## src/rtl/ser_pkg.sv

```systemverilog
// Constants and types shared by the serializer / deserializer pair.
// Both ends of the link import this so frame sizing cannot drift apart.
package ser_pkg;

    localparam int SER_WIDTH    = 16;
    localparam int SER_MIN_BITS = 3;

    typedef logic [SER_WIDTH-1:0]         ser_word_t;
    typedef logic [$clog2(SER_WIDTH)-1:0] ser_mod_t;

    // Width of the "bit count mod WIDTH" field for a given word width.
    function automatic int ser_mod_bits(input int width);
        return $clog2(width);
    endfunction

endpackage

```

## src/rtl/deser_out_buf.sv

```systemverilog
// Two-entry ready/valid FIFO holding {word, mod} for the deserializer.
// Outputs come straight from registers; the head reads 0 whenever the FIFO is empty.
module deser_out_buf
    import ser_pkg::*;
#(
    parameter int DW = SER_WIDTH + ser_mod_bits(SER_WIDTH)
) (
    input  logic          clk_i,
    input  logic          srst_i,
    input  logic          push_i,
    input  logic [DW-1:0] push_data_i,
    input  logic          ready_i,
    output logic          full_o,
    output logic          pop_o,
    output logic          val_o,
    output logic [DW-1:0] data_o
);

    logic [1:0]    count_q, count_d;
    logic [DW-1:0] head_q,  head_d;
    logic [DW-1:0] tail_q,  tail_d;
    logic          pop;

    always_comb begin
        // NOTE: every always_comb output gets a default first so no path can infer a latch.
        count_d = count_q;
        head_d  = head_q;
        tail_d  = tail_q;
        pop     = (count_q != 2'd0) && ready_i;

        unique case (count_q)
            2'd0: begin
                if (push_i) begin
                    head_d  = push_data_i;
                    count_d = 2'd1;
                end
            end
            2'd1: begin
                if (push_i && pop) begin
                    head_d = push_data_i;
                end else if (pop) begin
                    head_d  = '0;
                    count_d = 2'd0;
                end else if (push_i) begin
                    tail_d  = push_data_i;
                    count_d = 2'd2;
                end
            end
            default: begin
                // Full: a push is only taken when the head leaves in the same cycle.
                if (pop) begin
                    head_d = tail_q;
                    if (push_i) begin
                        tail_d = push_data_i;
                    end else begin
                        tail_d  = '0;
                        count_d = 2'd1;
                    end
                end
            end
        endcase
    end

    always_ff @(posedge clk_i) begin
        // NOTE: both storage slots are reset (not just count) because the head drives the outputs and must read 0.
        if (srst_i) begin
            count_q <= 2'd0;
            head_q  <= '0;
            tail_q  <= '0;
        end else begin
            count_q <= count_d;
            head_q  <= head_d;
            tail_q  <= tail_d;
        end
    end

    assign full_o = (count_q == 2'd2);
    assign pop_o  = pop;
    assign val_o  = (count_q != 2'd0);
    assign data_o = head_q;

endmodule

```

## src/rtl/deserializer.sv

```systemverilog
// Packs an MSB-first serial stream into left-aligned words with a bit count,
// flagging runt frames and words dropped because the output buffer was full.
module deserializer
    import ser_pkg::*;
#(
    parameter int WIDTH    = SER_WIDTH,
    parameter int MIN_BITS = SER_MIN_BITS
) (
    input  logic                     clk_i,
    input  logic                     srst_i,
    input  logic                     ser_data_i,
    input  logic                     ser_data_val_i,
    output logic [WIDTH-1:0]         deser_data_o,
    output logic [$clog2(WIDTH)-1:0] deser_data_mod_o,
    output logic                     deser_data_val_o,
    input  logic                     deser_data_ready_i,
    output logic                     overflow_o,
    output logic                     runt_o
);

    localparam int MW = $clog2(WIDTH);
    localparam int CW = MW + 1;
    localparam int DW = WIDTH + MW;

    logic [WIDTH-1:0] sr_q,   sr_d;
    logic [CW-1:0]    cnt_q,  cnt_d;
    logic             runt_q, runt_d;
    logic             ovf_q,  ovf_d;
    logic [MW-1:0]    bit_idx;

    logic             push;
    logic [WIDTH-1:0] push_word;
    logic [MW-1:0]    push_mod;
    logic             buf_full;
    logic             buf_pop;
    logic [DW-1:0]    buf_data;

    always_comb begin
        sr_d      = sr_q;
        cnt_d     = cnt_q;
        runt_d    = 1'b0;
        push      = 1'b0;
        push_word = sr_q;
        push_mod  = cnt_q[MW-1:0];
        bit_idx   = MW'(WIDTH - 1) - cnt_q[MW-1:0];

        if (ser_data_val_i) begin
            sr_d[bit_idx] = ser_data_i;
            if (cnt_q == CW'(WIDTH - 1)) begin
                // Last bit of a full word: push it now so a new frame can start next cycle.
                push      = 1'b1;
                push_word = sr_d;
                push_mod  = '0;
                sr_d      = '0;
                cnt_d     = '0;
            end else begin
                cnt_d = cnt_q + CW'(1);
            end
        end else if (cnt_q != '0) begin
            if (cnt_q < CW'(MIN_BITS)) begin
                runt_d = 1'b1;
            end else begin
                push = 1'b1;
            end
            sr_d  = '0;
            cnt_d = '0;
        end

        ovf_d = push && buf_full && !buf_pop;
    end

    always_ff @(posedge clk_i) begin
        // NOTE: sequential state uses non-blocking assignments so every register samples pre-edge values.
        if (srst_i) begin
            sr_q   <= '0;
            cnt_q  <= '0;
            runt_q <= 1'b0;
            ovf_q  <= 1'b0;
        end else begin
            sr_q   <= sr_d;
            cnt_q  <= cnt_d;
            runt_q <= runt_d;
            ovf_q  <= ovf_d;
        end
    end

    deser_out_buf #(
        .DW (DW)
    ) u_out_buf (
        .clk_i       (clk_i),
        .srst_i      (srst_i),
        .push_i      (push),
        .push_data_i ({push_word, push_mod}),
        .ready_i     (deser_data_ready_i),
        .full_o      (buf_full),
        .pop_o       (buf_pop),
        .val_o       (deser_data_val_o),
        .data_o      (buf_data)
    );

    assign deser_data_o     = buf_data[DW-1:MW];
    assign deser_data_mod_o = buf_data[MW-1:0];
    assign runt_o           = runt_q;
    assign overflow_o       = ovf_q;

endmodule

```

## config.mk

```make
export PLATFORM = ihp-sg13g2
export DESIGN_NAME = deserializer
export DESIGN_NICKNAME = d
export VERILOG_FILES = /design/src/rtl/ser_pkg.sv /design/src/rtl/deser_out_buf.sv /design/src/rtl/deserializer.sv
export SDC_FILE = /design/constraint.sdc
export NUM_CORES = 1
export LEC_CHECK = 0
export CAP_MARGIN = 40
export CORE_ASPECT_RATIO = 0.5
export CORE_MARGIN = 22
export CORE_UTILIZATION = 40
export CTS_CLUSTER_SIZE = 6
export DETAILED_ROUTE_END_ITERATION = 6
export DONT_BUFFER_PORTS = 1
export SYNTH_ARGS = -nofsm -noshare
export SYNTH_HDL_FRONTEND = slang
export SYNTH_SLANG_ARGS = --single-unit
```

## constraint.sdc

```tcl
create_clock -name clk_i -period 1.3 [get_ports clk_i]
set_input_delay 0.195 -clock clk_i [delete_from_list [all_inputs] [get_ports clk_i]]
set_output_delay 0.195 -clock clk_i [all_outputs]
set_load 0.02 [all_outputs]
```

==> results of run 1 <==
==> critical path, cell delays in order (launching register included) <==
cell and delay, ns:
dfrbpq_1 0.20, nand3b_1 0.14, a21o_1 0.16, buf_2 0.13, a21oi_2 0.16, buf_1 0.18, o21ai_1 0.08, a21oi_1 0.07
==> metal layers <==
metal	vias to the layer above	global-route usage (%)	wire length (um)
Metal5	-	0	0
Metal4	0	0	414
Metal3	81	10.5	6120
Metal2	1396	13.2	5980
Metal1	1621	-	-
==> worst paths after layout <==
kind | startpoint | to | slack [ns] | cells after the start
setup reg to reg | cnt_q[4] | u_out_buf.data_o[13] | 0.06 | 7
hold / removal | srst_i | u_out_buf.count_q[0] | 0.04 | 2
setup / recovery | cnt_q[4] | u_out_buf.data_o[13] | 0.06 | 7
hold reg to reg | u_out_buf.tail_q[12] | u_out_buf.tail_q[12] | 0.29 | 2
==> cell type report <==
type | count | area (um^2) | share of cell area (%)
timing repair buffer | 73 | 613 | 7.95
tie | 65 | 472 | 6.11
multi-input combinational | 281 | 2580 | 33.4
clock buffer | 17 | 749 | 9.71
clock inverter | 15 | 81.6 | 1.06
inverter | 7 | 38.1 | 0.494
sequential | 65 | 3190 | 41.3
==> cell usage in the layout, fill, tap and decap left out, drive strengths merged <==
cell         instances
nand4                4
dfrbpq              65
nor4                 2
xnor2                2
a21o                 5
and3                 1
inv                 22
and2                 8
a221oi               2
or3                  1
tiehi               65
buf                 88
a22oi               24
or2                  5
nand3               26
a21oi               72
mux2                 1
dlygate4sd3          2
nand3b               4
o21ai               38
nor3                 6
nor2                22
nor2b                9
xor2                 1
nand2b               4
nand2               44
==> flip-flops by register name (all words and copies together) (netlist names) <==
register / flops
cnt_q: 5
overflow_o: 1
runt_o: 1
sr_q: 16
u_out_buf.data_o: 20
u_out_buf.tail_q: 20
u_out_buf.count_q: 2
==> cells by family (layout without fill, tap and decap cells) <==
kind of cell,Yosys count,in the layout,share of synthesized area (%)
compound gates,141,141,22.2
xor+xnor,3,3,0.712
buf+inv,44,112,5.79
flops,65,65,52.1
mux,1,1,0.297
other cells,1,65,0.119
simple gates,136,136,18.8
==> power groups by stage <==
| stage | sequential (mW) | clock (mW) | combinational, mW |
|---|---|---|---|
| 6_report | 2.75 | 2.63 | 0.159 |
| 2_1_floorplan | 2.77 | 0 | 0.109 |
| 5_1_grt | 2.75 | 2.77 | 0.179 |
| 3_3_place_gp | 2.78 | 0 | 0.131 |
| 4_1_cts | 2.75 | 2.67 | 0.147 |
| 3_5_place_dp | 2.78 | 0 | 0.131 |
==> per-stage QoR <==
stage               setup WS, ns  cells  instance area, um^2
global placement          0.0364    475                 6720
global route             0.00249    523                 7720
floorplan                  0.172    455                 6580
detailed placement        0.0447    475                 6720
finish                    0.0613    523                 7720
CTS                       0.0162    509                 7580
==> repair_timing <==
action / CTS / global route
setup buffers: 0 / 8
gates resized for setup: 0 / 11
endpoints found under the hold margin: 39 / 0
hold buffers: 2 / 0
setup endpoints to repair: 0 / 37
==> flow_summary_export.csv, run 1 <==
group,metric,value,unit
die,core,0.0145,mm^2
timing,worstMarginPinSlew,0.252,ns
global_routing,overflow,0,
clock_tree,htreeDepth,4,
logic_synthesis,synthTopCellsByArea,"dfrbpq_1 (52%), a21oi_1 (11%), o21ai_1 (5.6%)",
die,start_util,42.1,%
global_routing,grt_max_degree,39,
logic_synthesis,synth-seq-cells,65,
final_layout,nFillCells,783,
clock_tree,insertion_delay,0.30,ns
placement,gp_routability_congestion,0.499,
timing,tns,0,ns
power_and_ir_drop,sw_frac_of_total,16.0,%
routing,num_vias,3098,
die,die-area,0.0288,mm^2
clock_tree,cts_tree,"built",
logic_synthesis,ys_warn_count,1,
final_layout,area_growth,26.2,%
min_path,holdCritPathClass,"input pin to flip-flop",
final_layout,fin_nets,515,
clock_tree,cts_buffers,17,
die,die_y,131,um
timing,min_period_over_period,95.3,%
timing,slew_headroom,89.9,%
logic_synthesis,synth_top_area_share,52.1,%
timing,report.final.hold_viol_count,0,
final_layout,diodes,0,
logic_synthesis,synth.distinct_cells,29,
timing,final-setup-viol-count,0,
power_and_ir_drop,fin_total_pwr,5.55,mW
die,num_rows,22,
logic_synthesis,syn_area,0.00611,mm^2
power_and_ir_drop,leakagePower,475,nW
critical_path,crit_required,1.47,ns
critical_path,critPathKind,"flip-flop to flip-flop",
routing,first_pass_iters,4,
clock_tree,cts_num_sinks,65,
critical_path,critPathMaxFanout,8,
logic_synthesis,synth_area_leader_cell,"dfrbpq_1",
routing,ant_nets,0,
status,outcome,"finished, violations left",
routing,drc,0,
power_and_ir_drop,p_int,4.66,mW
power_and_ir_drop,pwr-share-comb,2.9,%
power_and_ir_drop,powerDensity,719,mW/mm^2
logic_synthesis,ys.flop_type,"dfrbpq_1",
timing,drv_slew,0,
critical_path,end_kind,"flip-flop",
die,die_w,219,um
timing,whs,0.0371,ns
routing,wl_per_cell,23.9,um
clock_tree,clock_path_buffers,2,
die,ios,28,
die,taps,0,
critical_path,startpoint_type,"flip-flop",
placement,hpwl,9010,um
timing,layout_min_cycle_time,1.24,ns
logic_synthesis,yosysMostFrequentCell,"a21oi_1",
global_routing,track_usage,5.87,%
timing,rsz0062_at_grt,"no",
job,drv_cap,0,
logic_synthesis,yosys-top-cells-count,"a21oi_1 (71), dfrbpq_1 (65), nand2_1 (43)",
timing,drv_fanout,1,
timing,clock_skew,0.0123,ns
logic_synthesis,synthCells,391,
critical_path,worst-endpoint-arrival,1.41,ns
power_and_ir_drop,peakVddDrop,13400,uV
power_and_ir_drop,clkPwrFrac,47.5,%
clock_tree,root_buffer,"buf_8",
global_routing,antenna_found_initial,0,
power_and_ir_drop,p_switching,0.889,mW
final_layout,final_util,53.1,%
logic_synthesis,avgSynthCellArea,15.6,um^2
routing,wl,12500,um
clock_tree,clk_pin_slew,0.03,ns
routing,vias_per_cell,5.92,
timing,fmax,0.807,GHz
placement,numPortBuffers,0,
routing,drt_iter0_markers,178,
status,violations,"fanout limit",
global_routing,grt_pass1_wl,19300,um
global_routing,grt_pass1_vias,3122,
power_and_ir_drop,pwr-share-seq,49.6,%
final_layout,layout-drive-gt1-share,7.27,%
logic_synthesis,ys_seq_area_share,52.1,%
Note: power is estimated with default switching activity, not from simulation.
==> inputs of run 2 (changes only) <==
- CORE_UTILIZATION: 40 -> 30
==> run 2 against run 1 <==
Effect of this change: the run still ends with fanout limit unresolved; critical path depth did not move; largest power group unchanged; via count shrank 1.2%; non-clock buffer count decreased by 3; wire length is 0.78% lower; first-iteration DRC count decreased by 19%; die area increased by 24%; cell count fell by 0.57%; global-route usage shrank 1.1 points; worst setup slack lost 0.0041 ns.
==> flow_summary_export.csv, run 2 (synthesis gave the netlist of run 1 again) <==
group,metric,value,unit
status,outcome,"finished, violations left",
status,violations,"fanout limit",
final_layout,fin_nets,512,
critical_path,critical_path.cell_chain,"nand3b_1 -> a21o_1 -> a221oi_1 -> buf_4 -> buf_1 -> a22oi_1 -> a21oi_1",
critical_path,worst-endpoint-arrival,1.41,ns
routing,drc,0,
timing,drv_fanout,1,
routing,wl_per_cell,23.9,um
timing,drv_slew,0,
power_and_ir_drop,powerDensity,713,mW/mm^2
critical_path,critPathMaxFanout,7,
clock_tree,cts_num_sinks,65,
final_layout,layout-drive-gt1-share,8.08,%
clock_tree,cts_tree,"built",
critical_path,r2r-end,"u_out_buf.data_o[16]",
power_and_ir_drop,fin_total_pwr,5.54,mW
routing,num_vias,3062,
routing,vias_per_cell,5.89,
routing,ant_nets,0,
critical_path,startpoint_type,"flip-flop",
placement,numPortBuffers,0,
routing,drt_iter0_markers,145,
critical_path,max_stage_delay,0.20,ns
routing,wl,12400,um
clock_tree,root_buffer,"buf_8",
die,start_util,30.9,%
timing,final-setup-viol-count,0,
min_path,min_path_cells,2,
timing,clock_skew,0.00810,ns
timing,slew_headroom,89.7,%
timing,rsz0062_at_grt,"yes",
timing,layout_min_cycle_time,1.24,ns
timing,worstMarginPinSlew,0.258,ns
die,die_y,145,um
min_path,holdCritPathClass,"input pin to flip-flop",
final_layout,final_common_cell,"a21oi_1",
critical_path,r2r_cells,7,
global_routing,grt_pass1_vias,3198,
timing,tns,0,ns
critical_path,slowest_stage,"dfrbpq_1",
timing,fmax,0.805,GHz
critical_path,crit_required,1.47,ns
min_path,whs_endpoint,"cnt_q[4]",
power_and_ir_drop,leakagePower,791,nW
final_layout,final_util,39.2,%
final_layout,final_cell_mix,"a21oi_1 (70), tiehi (65), dfrbpq_1 (64)",
clock_tree,clk_pin_slew,0.03,ns
die,num_rows,26,
clock_tree,clock_path_buffers,2,
power_and_ir_drop,peakVddDrop,9780,uV
min_path,hp-start,"ser_data_val_i",
global_routing,grt_pass1_wl,19500,um
clock_tree,insertion_delay,0.29,ns
placement,placed_cells,478,
global_routing,track_usage,4.75,%
timing,min_period_over_period,95.6,%
job,drv_cap,0,
final_layout,diodes,0,
critical_path,r2r_start,"cnt_q[3]",
die,core,0.0198,mm^2
placement,hpwl,9050,um
die,die_w,246,um
global_routing,grt_max_degree,39,
die,ios,28,
global_routing,overflow,0,
placement,gp_routability_congestion,0.478,
final_layout,area_growth,27.1,%
global_routing,antenna_found_initial,0,
final_layout,fin_cells,520,
routing,first_pass_iters,4,
timing,report.final.hold_viol_count,0,
critical_path,end_kind,"flip-flop",
die,taps,0,
critical_path,ff2ff_setup_slack,0.06,ns
clock_tree,htreeDepth,4,
critical_path,critPathKind,"flip-flop to flip-flop",
die,die-area,0.0356,mm^2
critical_path,worstSetupStartpoint,"cnt_q[3]",
clock_tree,cts_buffers,17,
## run 2: cell count changes in the layout (fill, tap and decap cells not counted), sizes merged
cell	change
buf	-3
## run 2: worst max-delay path by stage
stage	cells after the start	slack, ns	end
after floorplan	8	0.17	u_out_buf.data_o[3]
after global placement	7	0.09	u_out_buf.data_o[16]
after detailed placement	7	0.06	u_out_buf.data_o[16]
after CTS	8	0.03	u_out_buf.tail_q[7]
after global routing	7	-0.02	u_out_buf.data_o[13]
final	7	0.06	u_out_buf.data_o[16]
## run 2: final cells by class
| cell class | instances | area [um^2] |
|---|---|---|
| clock buffer | 17 | 749 |
| clock inverter | 15 | 81.6 |
| fill | 1253 | 12000 |
| inverter | 7 | 38.1 |
| multi-input combinational | 281 | 2590 |
| sequential | 65 | 3190 |
| tie | 65 | 472 |
| timing repair buffer | 70 | 660 |
## run 2: what timing repair did
action	4_1_cts	5_1_grt
gates resized for setup	0	9
hold buffers	2	0
setup buffers	0	2
hold endpoints to repair	38	0
endpoints found under the setup margin	0	35
## run 2: per-layer routing
| layer | vias up | track usage (%) | routed length (um) |
|---|---|---|---|
| Metal1 | 1615 | - | - |
| Metal3 | 43 | 8.35 | 5950 |
| Metal4 | 0 | 0 | 279 |
| Metal5 | - | 0 | 0 |
| Metal2 | 1404 | 10.9 | 6190 |
## run 2: power breakdown
group,switching [mW],internal (mW),total [mW]
logic,0.112,0.0536,0.165
clock network,0.752,1.87,2.62
registers,0.0187,2.73,2.75
## run 2: critical path: cells and delay by family (launching register included)
kind / cells / cell delay [ns]
simple gates: 1 / 0.11
compound gates: 4 / 0.52
flops: 1 / 0.20
buf+inv: 2 / 0.31
## run 2: stage by stage
step	instance area (um^2)	hold WS [ns]	setup WS, ns
2_1_floorplan	6580	0.274	0.172
3_3_place_gp	6820	0.268	0.0925
3_5_place_dp	6820	0.270	0.0572
4_1_cts	7690	0.00247	0.0302
5_1_grt	7770	0.00216	-0.0165
6_report	7770	0.0182	0.0572
